===== config.mk =====
export PLATFORM = ihp-sg13g2
export DESIGN_NAME = stream_demux_1ton_flat
export DESIGN_NICKNAME = d
export VERILOG_FILES = /design/src/rtl/stream_demux_1ton_pkg.sv /design/src/rtl/stream_demux_1ton_if.sv /design/src/rtl/stream_demux_1ton_slot.sv /design/src/rtl/stream_demux_1ton.sv /design/src/flat_wrapper.sv
export SDC_FILE = /design/constraint.sdc
export NUM_CORES = 1
export LEC_CHECK = 0
export BUFFER_PORTS_ARGS = -buffer_cell sg13g2_buf_2
export CAP_MARGIN = 5
export CORE_MARGIN = 25
export CORE_UTILIZATION = 49
export CTS_CLUSTER_DIAMETER = 200
export DETAILED_ROUTE_END_ITERATION = 7
export PLACE_DENSITY = 0.88
export SKIP_CTS_REPAIR_TIMING = 1
export SYNTH_ARGS = -nofsm -noshare
export SYNTH_HDL_FRONTEND = slang
export SYNTH_SLANG_ARGS = --single-unit

===== constraint.sdc =====
create_clock -name clk_i -period 1.6 [get_ports clk_i]
set_clock_uncertainty 0.2 [all_clocks]
set_input_delay 0.32 -clock clk_i [delete_from_list [all_inputs] [get_ports clk_i]]
set_output_delay 0.32 -clock clk_i [all_outputs]
set_load 0.005 [all_outputs]

===== src/rtl/stream_demux_1ton_pkg.sv =====
// ============================================================================
// demux_pkg : shared defaults, slot state type and select range helper
// Revision  : 1.0
// ============================================================================
`default_nettype none

package demux_pkg;

   localparam int DEFAULT_DATA_W = 8;
   localparam int DEFAULT_NUM_CH = 32;
   localparam int DEFAULT_CNT_W  = 16;

   typedef enum logic {
      SLOT_EMPTY = 1'b0,
      SLOT_FULL  = 1'b1
   } slot_state_t;

   function automatic logic sel_in_range(input int sel, input int num_ch);
      return (sel < num_ch);
   endfunction

endpackage

`default_nettype wire


===== src/rtl/stream_demux_1ton_if.sv =====
// ============================================================================
// stream_demux_1ton_if : producer side and NUM_CH sink sides of the demux
// Revision             : 1.0   (bcast_i present only with DEMUX_BCAST_EN)
// ============================================================================
`default_nettype none

interface stream_demux_1ton_if
   import demux_pkg::*;
#(
   parameter int DATA_W = DEFAULT_DATA_W,
   parameter int NUM_CH = DEFAULT_NUM_CH,
   parameter int CNT_W  = DEFAULT_CNT_W
);
   localparam int SEL_W = $clog2(NUM_CH);

   logic                     en_i;
   logic                     flush_i;
   logic                     valid_i;
   logic                     ready_o;
   logic [DATA_W-1:0]        data_i;
   logic [SEL_W-1:0]         sel_i;
`ifdef DEMUX_BCAST_EN
   logic                     bcast_i;
`endif
   logic [NUM_CH-1:0]        valid_o;
   logic [NUM_CH-1:0]        ready_i;
   logic [NUM_CH*DATA_W-1:0] data_o;
   logic                     err_o;
   logic [CNT_W-1:0]         drop_cnt_o;
   logic                     busy_o;

   modport slave (
`ifdef DEMUX_BCAST_EN
      input  bcast_i,
`endif
      input  en_i, flush_i, valid_i, data_i, sel_i, ready_i,
      output ready_o, valid_o, data_o, err_o, drop_cnt_o, busy_o
   );

   modport master (
`ifdef DEMUX_BCAST_EN
      output bcast_i,
`endif
      output en_i, flush_i, valid_i, data_i, sel_i, ready_i,
      input  ready_o, valid_o, data_o, err_o, drop_cnt_o, busy_o
   );

endinterface

`default_nettype wire


===== src/rtl/stream_demux_1ton_slot.sv =====
// ============================================================================
// demux_slot : one-entry output register with load, drain and flush
// Revision   : 1.0
// ============================================================================
`default_nettype none

module demux_slot
   import demux_pkg::*;
#(
   parameter int DATA_W = DEFAULT_DATA_W
) (
   input  wire logic              clk_i,
   input  wire logic              rst_ni,
   input  wire logic              load,
   input  wire logic              drain,
   input  wire logic              flush,
   input  wire logic [DATA_W-1:0] din,
   output logic                   valid,
   output logic                   free,
   output logic [DATA_W-1:0]      dout
);

   slot_state_t       state_q, state_d;
   logic [DATA_W-1:0] data_q, data_d;

   always_ff @(posedge clk_i or negedge rst_ni) begin
      if (!rst_ni) begin
         state_q <= SLOT_EMPTY;
         data_q  <= '0;
      end else begin
         state_q <= state_d;
         data_q  <= data_d;
      end
   end

   // Data returns to zero whenever the slot empties, so an idle channel reads 0.
   always_comb begin
      state_d = state_q;
      data_d  = data_q;
      if (flush) begin
         state_d = SLOT_EMPTY;
         data_d  = '0;
      end else if (load) begin
         state_d = SLOT_FULL;
         data_d  = din;
      end else if ((state_q == SLOT_FULL) && drain) begin
         state_d = SLOT_EMPTY;
         data_d  = '0;
      end
   end

   assign valid = (state_q == SLOT_FULL);
   assign free  = !valid || drain;
   assign dout  = data_q;

endmodule

`default_nettype wire


===== src/rtl/stream_demux_1ton.sv =====
// ============================================================================
// stream_demux_1ton : 1-to-NUM_CH valid/ready demux, one registered slot/channel
// Revision          : 1.0   (broadcast mode enabled by DEMUX_BCAST_EN)
// ============================================================================
`default_nettype none

module stream_demux_1ton
   import demux_pkg::*;
#(
   parameter int DATA_W = DEFAULT_DATA_W,
   parameter int NUM_CH = DEFAULT_NUM_CH,
   parameter int CNT_W  = DEFAULT_CNT_W
) (
   input  wire logic         clk_i,
   input  wire logic         rst_ni,
   stream_demux_1ton_if.slave bus
);

   localparam int SEL_W = $clog2(NUM_CH);
   localparam int SEL_N = 1 << SEL_W;

   logic [NUM_CH-1:0]        free;
   logic [NUM_CH-1:0]        load;
   logic [NUM_CH-1:0]        valid;
   logic [SEL_N-1:0]         free_ext;
   logic [NUM_CH*DATA_W-1:0] data_flat;
   logic                     bcast;
   logic                     in_range;
   logic                     ready;
   logic                     accept;
   logic                     drop;
   logic                     err_q;
   logic [CNT_W-1:0]         cnt_q;

`ifdef DEMUX_BCAST_EN
   assign bcast = bus.bcast_i;
`else
   assign bcast = 1'b0;
`endif

   assign in_range = sel_in_range(int'(bus.sel_i), NUM_CH);

   // free is padded to the full select range so any sel_i indexes safely.
   always_comb begin
      free_ext             = '0;
      free_ext[NUM_CH-1:0] = free;
      ready                = 1'b0;
      if (!bus.flush_i && bus.en_i) begin
         if (bcast)
            ready = &free;
         else if (!in_range)
            ready = 1'b1;
         else
            ready = free_ext[bus.sel_i];
      end
   end

   assign accept = bus.valid_i && ready;
   assign drop   = accept && !bcast && !in_range;

   for (genvar c = 0; c < NUM_CH; c++) begin : g_slot
      assign load[c] = accept && (bcast || (in_range && (bus.sel_i == SEL_W'(c))));

      demux_slot #(
         .DATA_W (DATA_W)
      ) u_slot (
         .clk_i  (clk_i),
         .rst_ni (rst_ni),
         .load   (load[c]),
         .drain  (bus.ready_i[c]),
         .flush  (bus.flush_i),
         .din    (bus.data_i),
         .valid  (valid[c]),
         .free   (free[c]),
         .dout   (data_flat[c*DATA_W +: DATA_W])
      );
   end

   always_ff @(posedge clk_i or negedge rst_ni) begin
      if (!rst_ni) begin
         err_q <= 1'b0;
         cnt_q <= '0;
      end else begin
         err_q <= drop;
         if (drop && (cnt_q != {CNT_W{1'b1}}))
            cnt_q <= cnt_q + CNT_W'(1);
      end
   end

   assign bus.ready_o    = ready;
   assign bus.valid_o    = valid;
   assign bus.data_o     = data_flat;
   assign bus.err_o      = err_q;
   assign bus.drop_cnt_o = cnt_q;
   assign bus.busy_o     = |valid;

endmodule

`default_nettype wire


===== src/flat_wrapper.sv =====
// flat-port wrapper written by rule: the top's interface ports become plain ports
module stream_demux_1ton_flat import demux_pkg::*;
#(
   parameter int DATA_W = DEFAULT_DATA_W,
   parameter int NUM_CH = DEFAULT_NUM_CH,
   parameter int CNT_W  = DEFAULT_CNT_W
)
  (clk_i, rst_ni, bus_en_i, bus_flush_i, bus_valid_i, bus_data_i, bus_sel_i, bus_ready_i, bus_ready_o, bus_valid_o, bus_data_o, bus_err_o, bus_drop_cnt_o, bus_busy_o);
  stream_demux_1ton_if #(.DATA_W(DATA_W), .NUM_CH(NUM_CH), .CNT_W(CNT_W)) bus_i ();
  input  wire logic clk_i;
  input  wire logic rst_ni;
  input wire logic [$bits(bus_i.en_i)-1:0] bus_en_i;
  input wire logic [$bits(bus_i.flush_i)-1:0] bus_flush_i;
  input wire logic [$bits(bus_i.valid_i)-1:0] bus_valid_i;
  input wire logic [$bits(bus_i.data_i)-1:0] bus_data_i;
  input wire logic [$bits(bus_i.sel_i)-1:0] bus_sel_i;
  input wire logic [$bits(bus_i.ready_i)-1:0] bus_ready_i;
  output wire logic [$bits(bus_i.ready_o)-1:0] bus_ready_o;
  output wire logic [$bits(bus_i.valid_o)-1:0] bus_valid_o;
  output wire logic [$bits(bus_i.data_o)-1:0] bus_data_o;
  output wire logic [$bits(bus_i.err_o)-1:0] bus_err_o;
  output wire logic [$bits(bus_i.drop_cnt_o)-1:0] bus_drop_cnt_o;
  output wire logic [$bits(bus_i.busy_o)-1:0] bus_busy_o;
  assign bus_i.en_i = bus_en_i;
  assign bus_i.flush_i = bus_flush_i;
  assign bus_i.valid_i = bus_valid_i;
  assign bus_i.data_i = bus_data_i;
  assign bus_i.sel_i = bus_sel_i;
  assign bus_i.ready_i = bus_ready_i;
  assign bus_ready_o = bus_i.ready_o;
  assign bus_valid_o = bus_i.valid_o;
  assign bus_data_o = bus_i.data_o;
  assign bus_err_o = bus_i.err_o;
  assign bus_drop_cnt_o = bus_i.drop_cnt_o;
  assign bus_busy_o = bus_i.busy_o;
  stream_demux_1ton #(.DATA_W(DATA_W), .NUM_CH(NUM_CH), .CNT_W(CNT_W)) u_core (.clk_i(clk_i), .rst_ni(rst_ni), .bus(bus_i));
endmodule

Word-level counts from Yosys, hierarchy flattened
Index checks and enable logic that the tools add are counted.

cells by class
  reductions and logical operators = 165
  order comparisons = 1
  multiplexer cells = 195
  equal/unequal tests = 31

operators by type and width
  cell                  count
  $mux W8               96
  $mux W1               98
  $reduce_bool A3 Y1    32
  $eq A5 B5 Y1 const B  16
  $logic_and A1 B1 Y1   66
  $eq A5 B4 Y1 const B  8
  $logic_not A1 Y1      33
  $logic_or A1 B1 Y1    32
  $reduce_or A32 Y1     1
  $eq A5 B3 Y1 const B  4
  $eq A5 B2 Y1 const B  2
  $lt A5 B6 Y1 const B  1
  $bmux W1 S5           1
  $eq A5 B1 Y1 const B  1
  $logic_not A5 Y1      1

storage, ports and cells
  bits in registers = 288
  input bits = 50

Longest topological paths before layout
Gate-level depths: netlist of the first run.

  depth in word-level cells = 9
  mapped depth = 11
  gate-level depth less buffers = 6

Cells and area by module
From an unflattened synthesis of the first run, not the netlist that was laid out.

second synthesis, totals
  cells, all modules = 1406
  area, all modules = 26834.4 sq um

modules (own cells, without submodules)
  module             times used  cells each  area each (sq um)
  demux_slot         32          40          794.4
  stream_demux_1ton  1           126         1413.4

Worst setup path before layout of the first run
No wires, ideal clock.

  kind = input to output
  from = input bus_sel_i[0]
  to = output bus_ready_o
  arrival time = 1.274 ns
  setup slack = -0.194 ns
  stages on the path = 10
  buffers on the path = 4
  path through = buf_8 and2_1 buf_4 buf_8 a22oi_1 a21oi_1 nor3_2 buf_8 a22oi_1 and2_1

between the ends
  cells in the longest elaborated chain, start to end = 3

ends and longest elaborated chain
  what                           line                     source
  start: declaration             flat_wrapper.sv:16       input wire logic [$bits(bus_i.sel_i)-1:0] bus_sel_i;
  $bmux W1 S5                    stream_demux_1ton.sv:54  ready = free_ext[bus.sel_i];
  $mux W1 (not written as such)  stream_demux_1ton.sv:54
  $mux W1                        stream_demux_1ton.sv:48  if (!bus.flush_i && bus.en_i) begin
  end: declaration               flat_wrapper.sv:18       output wire logic [$bits(bus_i.ready_o)-1:0] bus_ready_o;

Every way passes these cells. The select of a mux whose other input is x is not followed.

Worst setup path in the final report of the first run
Ends and elaborated chain as after synthesis.

==> flow_summary.json, run 1 <==
{
  "layout-drive-gt1-share_pct": 32.4,
  "num_rows": 59,
  "drtPass1Iterations": 7,
  "leakagePower_nw": 1370,
  "vias": 12315,
  "required_ps": 1080,
  "switchingPower_mw": 2.66,
  "synth_warnings": 1,
  "grt_pass1_vias": 11520,
  "cts_tree": "done",
  "seqPwrFrac_pct": 58.2,
  "avgSynthCellArea_um2": 21.2,
  "cts_num_sinks": 288,
  "hold_viol": 0,
  "synth_seq_cells": 288,
  "cp_slowest_cell": "nor2b_2",
  "viasPerCell": 6.58,
  "ys.flop_type": "dfrbpq_1",
  "grt_pass1_wl_mm": 101,
  "p_int_mw": 14.1,
  "ys_types": 32,
  "initial_core_util_pct": 49.8,
  "crit_type": "in -> out",
  "num_io_pins": 357,
  "place_congestion": 0.598,
  "port_buffers": 339,
  "die-height_um": 276,
  "tightestPinTransition_ps": 557,
  "synth_cells": 1180,
  "synth_area_mm2": 0.0251,
  "arrival_ps": 1520,
  "worstPathCellList": "buf_4 > nor2b_2 > buf_1 > a22oi_1 > and3_1 > nor3_2 > buf_8 > buf_2 > a22oi_1 > and2_2 > buf_8",
  "slowest_delay_ps": 170,
  "yosysSeqAreaShare_pct": 56.3,
  "timing.final.max_slew_violations": 0,
  "p_per_area_mw_per_mm2": 498,
  "hold_path_class": "in -> reg",
  "drtIter0Drc": 1071,
  "clock_latency_ps": 310,
  "endpoint_kind": "output pin",
  "track_usage_pct": 11.9,
  "final_core_util_pct": 67.1,
  "switching_share_pct": 15.8,
  "synth_top_cell_area_share_pct": 56.3,
  "layout.nets": 1920,
  "setup_viol": 290,
  "cts_buffer_depth": 3,
  "final.min_clock_period_ps": 2040,
  "critPathMaxFanout": 7,
  "diodes": 0,
  "power_mw": 16.8,
  "tns_ps": -80120,
  "tap-cell-count": 0,
  "wirelength_mm": 76.4,
  "crit_path_start_kind": "primary input",
  "status": "complete, but fails checks",
  "fmax_mhz": 490,
  "maxCapViolCount": 0,
  "grt.overflow.total": 0,
  "grt_max_degree": 9,
  "fin_ws_ps": -441,
  "synth.largest_area_cell": "dfrbpq_1",
  "drv_fanout": 0,
  "dieWidth_um": 276,
  "ant_nets": 0,
  "clock_power_share_pct": 36.8,
  "synthTopCellsByArea": "dfrbpq_1 (56%), mux2_1 (19%), and2_1 (9.4%), buf_1 (2.6%), buf_4 (2.0%)",
  "core-area_mm2": 0.0503,
  "drc": 0,
  "post_drt_wl_per_cell_um": 40.8,
  "cts_root_buffer": "buf_8",
  "antenna_found_initial": 0,
  "post-dp-hpwl_mm": 56.3,
  "area_growth_pct": 34.8,
  "clk_pin_slew_ps": 30,
  "die-area_mm2": 0.0762,
  "post-route-period-util_pct": 128,
  "cts_buffers": 45,
  "slew_headroom_pct": 77.8,
  "violations": "negative setup slack",
  "combPwrFrac_pct": 4.9,
  "vdd_drop_max_v": 0.0120,
  "rsz0062_at_grt": "true",
  "cts-htree-levels": 3
}
-- sequential cells by signal, indices dropped and copies added (netlist names) --
name	flops
u_core.g_slot.u_slot.dout	256
u_core.g_slot.u_slot.valid	32
-- critical path: cells and delay by family --
| family | cells | cell delay, ps |
|---|---|---|
| and+or+nand+nor | 4 | 540 |
| AOI/OAI and AO/OA | 2 | 160 |
| buffers and inverters | 5 | 500 |
-- metal layers --
| layer | part of all wire (%) | vias to the layer above | track usage (%) | wire, um |
|---|---|---|---|---|
| Metal1 | - | 5599 | - | - |
| Metal2 | 51 | 5963 | 30.5 | 38800 |
| Metal3 | 42 | 740 | 17.9 | 31900 |
| Metal4 | 7.5 | 13 | 0.695 | 5700 |
| Metal5 | 0.069 | - | 0 | 53 |
-- stage by stage --
step / std cells / hold WS, ps / worst slack, ps / area [um^2]
CTS: 1785 / 76.1 / -514 / 32300
global route: 1872 / 44.1 / -513 / 33800
global placement: 1732 / 170 / -506 / 30300
detailed placement: 1736 / 170 / -649 / 30300
finish: 1872 / 76.9 / -441 / 33800
floorplan: 1196 / 168 / -175 / 25200
-- cells in the mapped netlist, drive strengths merged (3+ instances only) --
master,number
or2,12
a221oi,32
buf,144
dfrbpq,288
a21o,21
mux2,256
nor2,18
nand4,3
a22oi,11
nand2b,12
nor4,9
a21oi,37
nor3,6
nor2b,24
nand2,36
and2,259
-- placed cells by master, fill, tap and decap left out, types with 3 or more instances in the layout --
cell type    n
nor4_2       7
nor2b_2     22
a22oi_1     11
buf_16      51
buf_4       25
buf_2      415
mux2_1     256
or2_1       12
dfrbpq_2     4
a221oi_1    32
nor2_1      15
nand2b_2     6
nor2_2       3
a21o_1      21
tielo       17
a21oi_1     36
nor3_1       4
nand4_1      3
and2_1     257
buf_1      261
nand2_1     36
nand2b_1     6
buf_8       68
dfrbpq_1   284
-- power groups by stage --
stage | logic [mW] | clock network (mW) | registers (mW)
2_1_floorplan | 0.267 | 0 | 9.87
3_3_place_gp | 0.662 | 0 | 9.87
3_5_place_dp | 0.687 | 0 | 9.87
4_1_cts | 0.693 | 6.16 | 9.79
5_1_grt | 0.879 | 6.45 | 9.78
6_report | 0.830 | 6.19 | 9.79
-- final timing paths --
path / start / to / slack [ps] / cells after the start
max reg2reg: u_core.g_slot[1].u_slot.valid$_DFFE_PN0P_ / u_core.g_slot[22].u_slot.dout[1]$_DFFE_PN0P_ / -390 / 13
min reg2reg: u_core.g_slot[1].u_slot.dout[3]$_DFFE_PN0P_ / u_core.g_slot[1].u_slot.dout[3]$_DFFE_PN0P_ / 180 / 2
max: bus_sel_i[0] / bus_ready_o / -440 / 11
min in group asynchronous: rst_ni / u_core.g_slot[28].u_slot.dout[0]$_DFFE_PN0P_ / 240 / 2
max in group asynchronous: rst_ni / u_core.g_slot[16].u_slot.valid$_DFFE_PN0P_ / 270 / 6
min: bus_ready_i[3] / u_core.g_slot[3].u_slot.valid$_DFFE_PN0P_ / 80 / 3
-- area by class of cell --
class	instances	area, um^2
Sequential cell	288	14100
Multi-Input combinational cell	745	9570
Fill cell	2094	16600
Tie cell	17	123
Inverter	2	10.9
Clock buffer	49	2030
Timing Repair Buffer	771	7910
-- cells by family (layout without fill, tap and decap cells) --
family	Yosys count	in the layout	synth area share, %
and+or+nand+nor	385	385	13.8
DFF	288	288	56.3
muxes	258	258	18.8
buffers and inverters	146	822	6.21
AOI/OAI and AO/OA	102	102	4.77
other	1	17	0.0290
(Power assumes the default switching activity.)
==> inputs of run 2 (changes only) <==
--- a/config.mk
+++ b/config.mk
@@ -7,6 +7,7 @@
 export LEC_CHECK = 0
 export BUFFER_PORTS_ARGS = -buffer_cell sg13g2_buf_2
 export CAP_MARGIN = 5
+export CORE_ASPECT_RATIO = 0.9
 export CORE_MARGIN = 25
 export CORE_UTILIZATION = 49
 export CTS_CLUSTER_DIAMETER = 200
==> run 2 against run 1 <==
Against the previous run: the flow still finishes with violations (negative setup slack); die area about the same; sequential power about the same; largest cell class unchanged; non-clock buffer count down 71; sequential share of layout area up 0.81 points; core utilization down 1.3 points; largest power group unchanged.
==> flow_summary.json, run 2 (synthesized netlist as in run 1, its figures left out) <==
{
  "die-height_um": 265,
  "num_rows": 56,
  "largest_reg_flops": 256,
  "drc": 0,
  "wirelength_mm": 72.1,
  "vias": 11472,
  "violations": "negative setup slack",
  "vdd_drop_max_v": 0.00743,
  "layout_common_cells": "buf_2 (431), dfrbpq_1 (285), and2_1 (259)",
  "port_buffers": 339,
  "status": "complete, but fails checks",
  "setup_viol": 287,
  "final_core_util_pct": 65.8,
  "grt_pass1_wl_mm": 99.3,
  "layout.nets": 1849,
  "leakagePower_nw": 1380,
  "maxCapViolCount": 0,
  "tightestPinTransition_ps": 367,
  "dieWidth_um": 288,
  "critPathMaxFanout": 7,
  "regToRegSetupSlack_ps": -360,
  "area_growth_pct": 32.2,
  "grt.overflow.total": 0,
  "final.min_clock_period_ps": 2020,
  "arrival_ps": 1500,
  "cts_buffer_depth": 3,
  "p_per_area_mw_per_mm2": 506,
  "post-route-period-util_pct": 126,
  "clock_latency_ps": 310,
  "drv_fanout": 0,
  "place_congestion": 0.599,
  "stdcell_count": 1801,
  "required_ps": 1080,
  "place_inst": 1723,
  "post-dp-hpwl_mm": 56.0,
  "nFillCells": 2236,
  "post_drt_wl_per_cell_um": 40.0,
  "antenna_found_initial": 0,
  "fmax_mhz": 494,
  "drtPass1Iterations": 5,
  "cts-htree-levels": 3,
  "num_io_pins": 357,
  "slew_headroom_pct": 85.4,
  "core-area_mm2": 0.0503,
  "tap-cell-count": 0,
  "hold_path_class": "in -> reg",
  "grt_max_degree": 9,
  "final_common_cell": "buf_2",
  "viasPerCell": 6.37,
  "cts_num_sinks": 288,
  "crit_type": "reg -> out",
  "clk_pin_slew_ps": 30,
  "initial_core_util_pct": 49.8,
  "power_mw": 16.7,
  "die-area_mm2": 0.0763,
  "grt_pass1_vias": 11486,
  "layout-drive-gt1-share_pct": 33.4,
  "hold_viol": 0,
  "track_usage_pct": 11.7,
  "cts_tree": "done",
  "tns_ps": -51860,
  "cts_buffers": 45,
  "diodes": 0,
  "endpoint_kind": "output pin",
  "crit_path_start_kind": "flop",
  "rsz0062_at_grt": "true",
  "timing.final.max_slew_violations": 0,
  "fin_ws_ps": -424,
  "drtIter0Drc": 1041,
  "cts_root_buffer": "buf_8",
  "ant_nets": 0
}
## run 2: changes by cell type in the layout (fill, tap and decap cells not counted), moves of 2 or more
cell,delta
buf_1,-81
buf_2,+16
nor2b_1,+7
nor2b_2,-7
nand2b_1,+5
nand2b_2,-5
buf_8,-4
and2_1,+2
and2_2,-2
## run 2: layout make-up
cell class / count / area (um^2) / area share [%]
sequential: 288 / 14100 / 42.6
tie: 17 / 123 / 0.373
clock buffer: 49 / 2030 / 6.12
multi-input combinational: 745 / 9520 / 28.8
inverter: 2 / 10.9 / 0.0329
timing repair buffer: 700 / 7320 / 22.1
## run 2: where the power goes
part	switching, mW	internal (mW)	total [mW]
Combinational	0.465	0.308	0.773
Clock	2.15	4.03	6.18
Sequential	0.00848	9.78	9.79
## run 2: layer usage
layer | wire length, um | share of wire, % | track usage (%)
Metal4 | 3120 | 4.3 | 0.445
Metal3 | 31800 | 44 | 18.6
Metal5 | 71 | 0.098 | 0
Metal2 | 37100 | 51 | 28.7
## run 2: path summary, 6_finish.rpt
check | startpoint | to | cells past startpoint
max | u_core.g_slot[26].u_slot.valid$_DFFE_PN0P_ | bus_ready_o | 8
min | bus_ready_i[5] | u_core.g_slot[5].u_slot.valid$_DFFE_PN0P_ | 3
max reg2reg | u_core.g_slot[0].u_slot.valid$_DFFE_PN0P_ | u_core.g_slot[22].u_slot.dout[0]$_DFFE_PN0P_ | 12
min reg2reg | u_core.g_slot[0].u_slot.dout[4]$_DFFE_PN0P_ | u_core.g_slot[0].u_slot.dout[4]$_DFFE_PN0P_ | 2
max in group asynchronous | rst_ni | u_core.g_slot[22].u_slot.dout[5]$_DFFE_PN0P_ | 4
min in group asynchronous | rst_ni | u_core.g_slot[7].u_slot.dout[6]$_DFFE_PN0P_ | 1
## run 2: metrics by stage
| stage | worst slack [ps] | cell area, um^2 | hold slack, ps |
|---|---|---|---|
| 6_report | -424 | 33100 | 54.9 |
| 3_5_place_dp | -496 | 30300 | 168 |
| 4_1_cts | -569 | 32400 | 47.1 |
| 2_1_floorplan | -175 | 25200 | 168 |
| 5_1_grt | -507 | 33100 | 42.0 |
| 3_3_place_gp | -458 | 30300 | 170 |
## run 2: critical path, stage by stage (launching register included)
cell and delay, ps:
dfrbpq_2 190, nand2b_1 120, mux4_1 220, o21ai_1 150, buf_2 160, buf_2 100
a22oi_1 60, and2_1 110, buf_8 90
==> inputs of run 3 (changes only) <==
--- a/config.mk
+++ b/config.mk
@@ -13,6 +13,7 @@
 export CTS_CLUSTER_DIAMETER = 200
 export DETAILED_ROUTE_END_ITERATION = 7
 export PLACE_DENSITY = 0.88
+export SETUP_SLACK_MARGIN = 0.5
 export SKIP_CTS_REPAIR_TIMING = 1
 export SYNTH_ARGS = -nofsm -noshare
 export SYNTH_HDL_FRONTEND = slang
==> constraint.sdc (replaced) <==
create_clock -name clk_i -period 1.7 [get_ports clk_i]
set_clock_uncertainty 0.2 [all_clocks]
set_input_delay 0.34 -clock clk_i [delete_from_list [all_inputs] [get_ports clk_i]]
set_output_delay 0.34 -clock clk_i [all_outputs]
set_load 0.005 [all_outputs]
==> run 3 against run 2 <==
Against the previous run: the run still ends with negative setup slack unresolved; sequential power is 5.8% lower; die area did not move; wire length grew 1.1%; worst setup slack gained 130 ps.
==> flow_summary.json, run 3 (synthesized netlist as in run 1, its figures left out) <==
{
  "cts_buffer_depth": 3,
  "cp_top_family": "simple AND/OR/NAND/NOR gates",
  "slowest_delay_ps": 220,
  "grt_pass1_wl_mm": 99.1,
  "status": "complete, but fails checks",
  "layout_common_cells": "buf_2 (414), and2_1 (258), dfrbpq_1 (258)",
  "crit_path_start_kind": "flop",
  "arrival_ps": 1460,
  "crit_type": "reg -> out",
  "drv_fanout": 0,
  "pre_cts_ws_ps": -438,
  "fin_ws_ps": -297,
  "tightestPinTransition_ps": 389,
  "r2r-end": "u_core.g_slot[8].u_slot.dout[1]$_DFFE_PN0P_",
  "ant_nets": 0,
  "violations": "negative setup slack",
  "cts_tree": "done",
  "drtIter0Drc": 870,
  "fin_area_mm2": 0.0336,
  "place_congestion": 0.597,
  "required_ps": 1160,
  "die-height_um": 265,
  "crit_buf_inv": 2,
  "endpoint_kind": "output pin",
  "layout-drive-gt1-share_pct": 35.0,
  "worstPathCellList": "nor2b_2 > mux4_1 > nor2_2 > nor3_2 > buf_2 > a22oi_1 > and2_1 > buf_2",
  "setup_viol": 240,
  "placed_area_mm2": 0.0302,
  "cts_buffers": 45,
  "p_per_area_mw_per_mm2": 469,
  "clock_latency_ps": 310,
  "vias": 11532,
  "cp_slowest_cell": "mux4_1",
  "hold_path_class": "in -> async",
  "final_common_cell": "buf_2",
  "tap-cell-count": 0,
  "core-area_mm2": 0.0503,
  "clk_pin_slew_ps": 30,
  "slew_headroom_pct": 84.5,
  "drtPass1Iterations": 4,
  "vdd_drop_max_v": 0.0113,
  "largest_reg_flops": 256,
  "cts_root_buffer": "buf_8",
  "cts-htree-levels": 3,
  "grt_pass1_vias": 11482,
  "dieWidth_um": 288,
  "timing.final.max_slew_violations": 0,
  "maxCapViolCount": 0,
  "die-area_mm2": 0.0763,
  "hold_viol": 0,
  "fmax_mhz": 501,
  "r2r_cells": 12,
  "stdcell_count": 1823,
  "post_drt_wl_per_cell_um": 40.0,
  "layout.nets": 1871,
  "wirelength_mm": 72.9,
  "r2r_start": "u_core.g_slot[0].u_slot.valid$_DFFE_PN0P_",
  "hold_ws_ps": 82.2,
  "track_usage_pct": 11.6,
  "grt_max_degree": 9,
  "critPathMaxFanout": 6,
  "place_inst": 1725,
  "viasPerCell": 6.33,
  "area_growth_pct": 34.3,
  "post-route-period-util_pct": 117,
  "drc": 0,
  "antenna_found_initial": 0,
  "post-dp-hpwl_mm": 55.8,
  "num_io_pins": 357,
  "num_rows": 56,
  "crit_top_cell": "buf_2",
  "leakagePower_nw": 1370,
  "regToRegSetupSlack_ps": -220,
  "cts_num_sinks": 288,
  "port_buffers": 339,
  "rsz0062_at_grt": "true",
  "final.min_clock_period_ps": 2000,
  "diodes": 0,
  "grt.overflow.total": 0,
  "initial_core_util_pct": 49.8
}
-- run 3: cell types whose count changed in the layout (fill, tap and decap cells not counted), sizes merged --
cell / before / now
buf: 749 / 771
-- run 3: worst max path at each step --
stage	startpoint	endpoint	depth (start not counted)
after floorplan	bus_sel_i[1]	bus_ready_o	10
after global placement	bus_sel_i[0]	u_core.g_slot[15].u_slot.dout[0]$_DFFE_PN0P_	11
final	u_core.g_slot[10].u_slot.valid$_DFFE_PN0P_	bus_ready_o	8
after detailed placement	bus_sel_i[0]	u_core.g_slot[20].u_slot.dout[1]$_DFFE_PN0P_	12
after global routing	u_core.g_slot[10].u_slot.valid$_DFFE_PN0P_	bus_ready_o	8
after CTS	u_core.g_slot[11].u_slot.valid$_DFFE_PN0P_	bus_ready_o	8
-- run 3: per-layer routing --
layer	vias to the layer above	track usage [%]	wire length [um]
Metal5	-	0.0400	72
Metal4	8	0.547	3710
Metal3	468	18.5	32000
Metal2	5560	28.4	37200
Metal1	5496	-	-
-- run 3: layout make-up --
type,count,area [um^2]
timing repair buffer,722,7770
fill,2171,16700
clock buffer,49,2030
tie,17,123
multi-input combinational,745,9540
inverter,2,10.9
sequential,288,14200
-- run 3: through the flow --
stage | setup TNS (ps) | total power [mW] | util (%)
floorplan | -23510 | 9.54 | -
global placement | -78500 | 9.90 | 60.0
detailed placement | -97820 | 9.92 | 60.0
CTS | -19880 | 15.6 | 64.0
global route | -37300 | 16.0 | 66.9
finish | -24450 | 15.8 | 66.9
-- run 3: where the power goes --
part | internal (mW) | switching, mW | total [mW]
registers | 9.21 | 0.00855 | 9.22
logic | 0.294 | 0.442 | 0.737
clock network | 3.79 | 2.02 | 5.81
total | 13.3 | 2.47 | 15.8
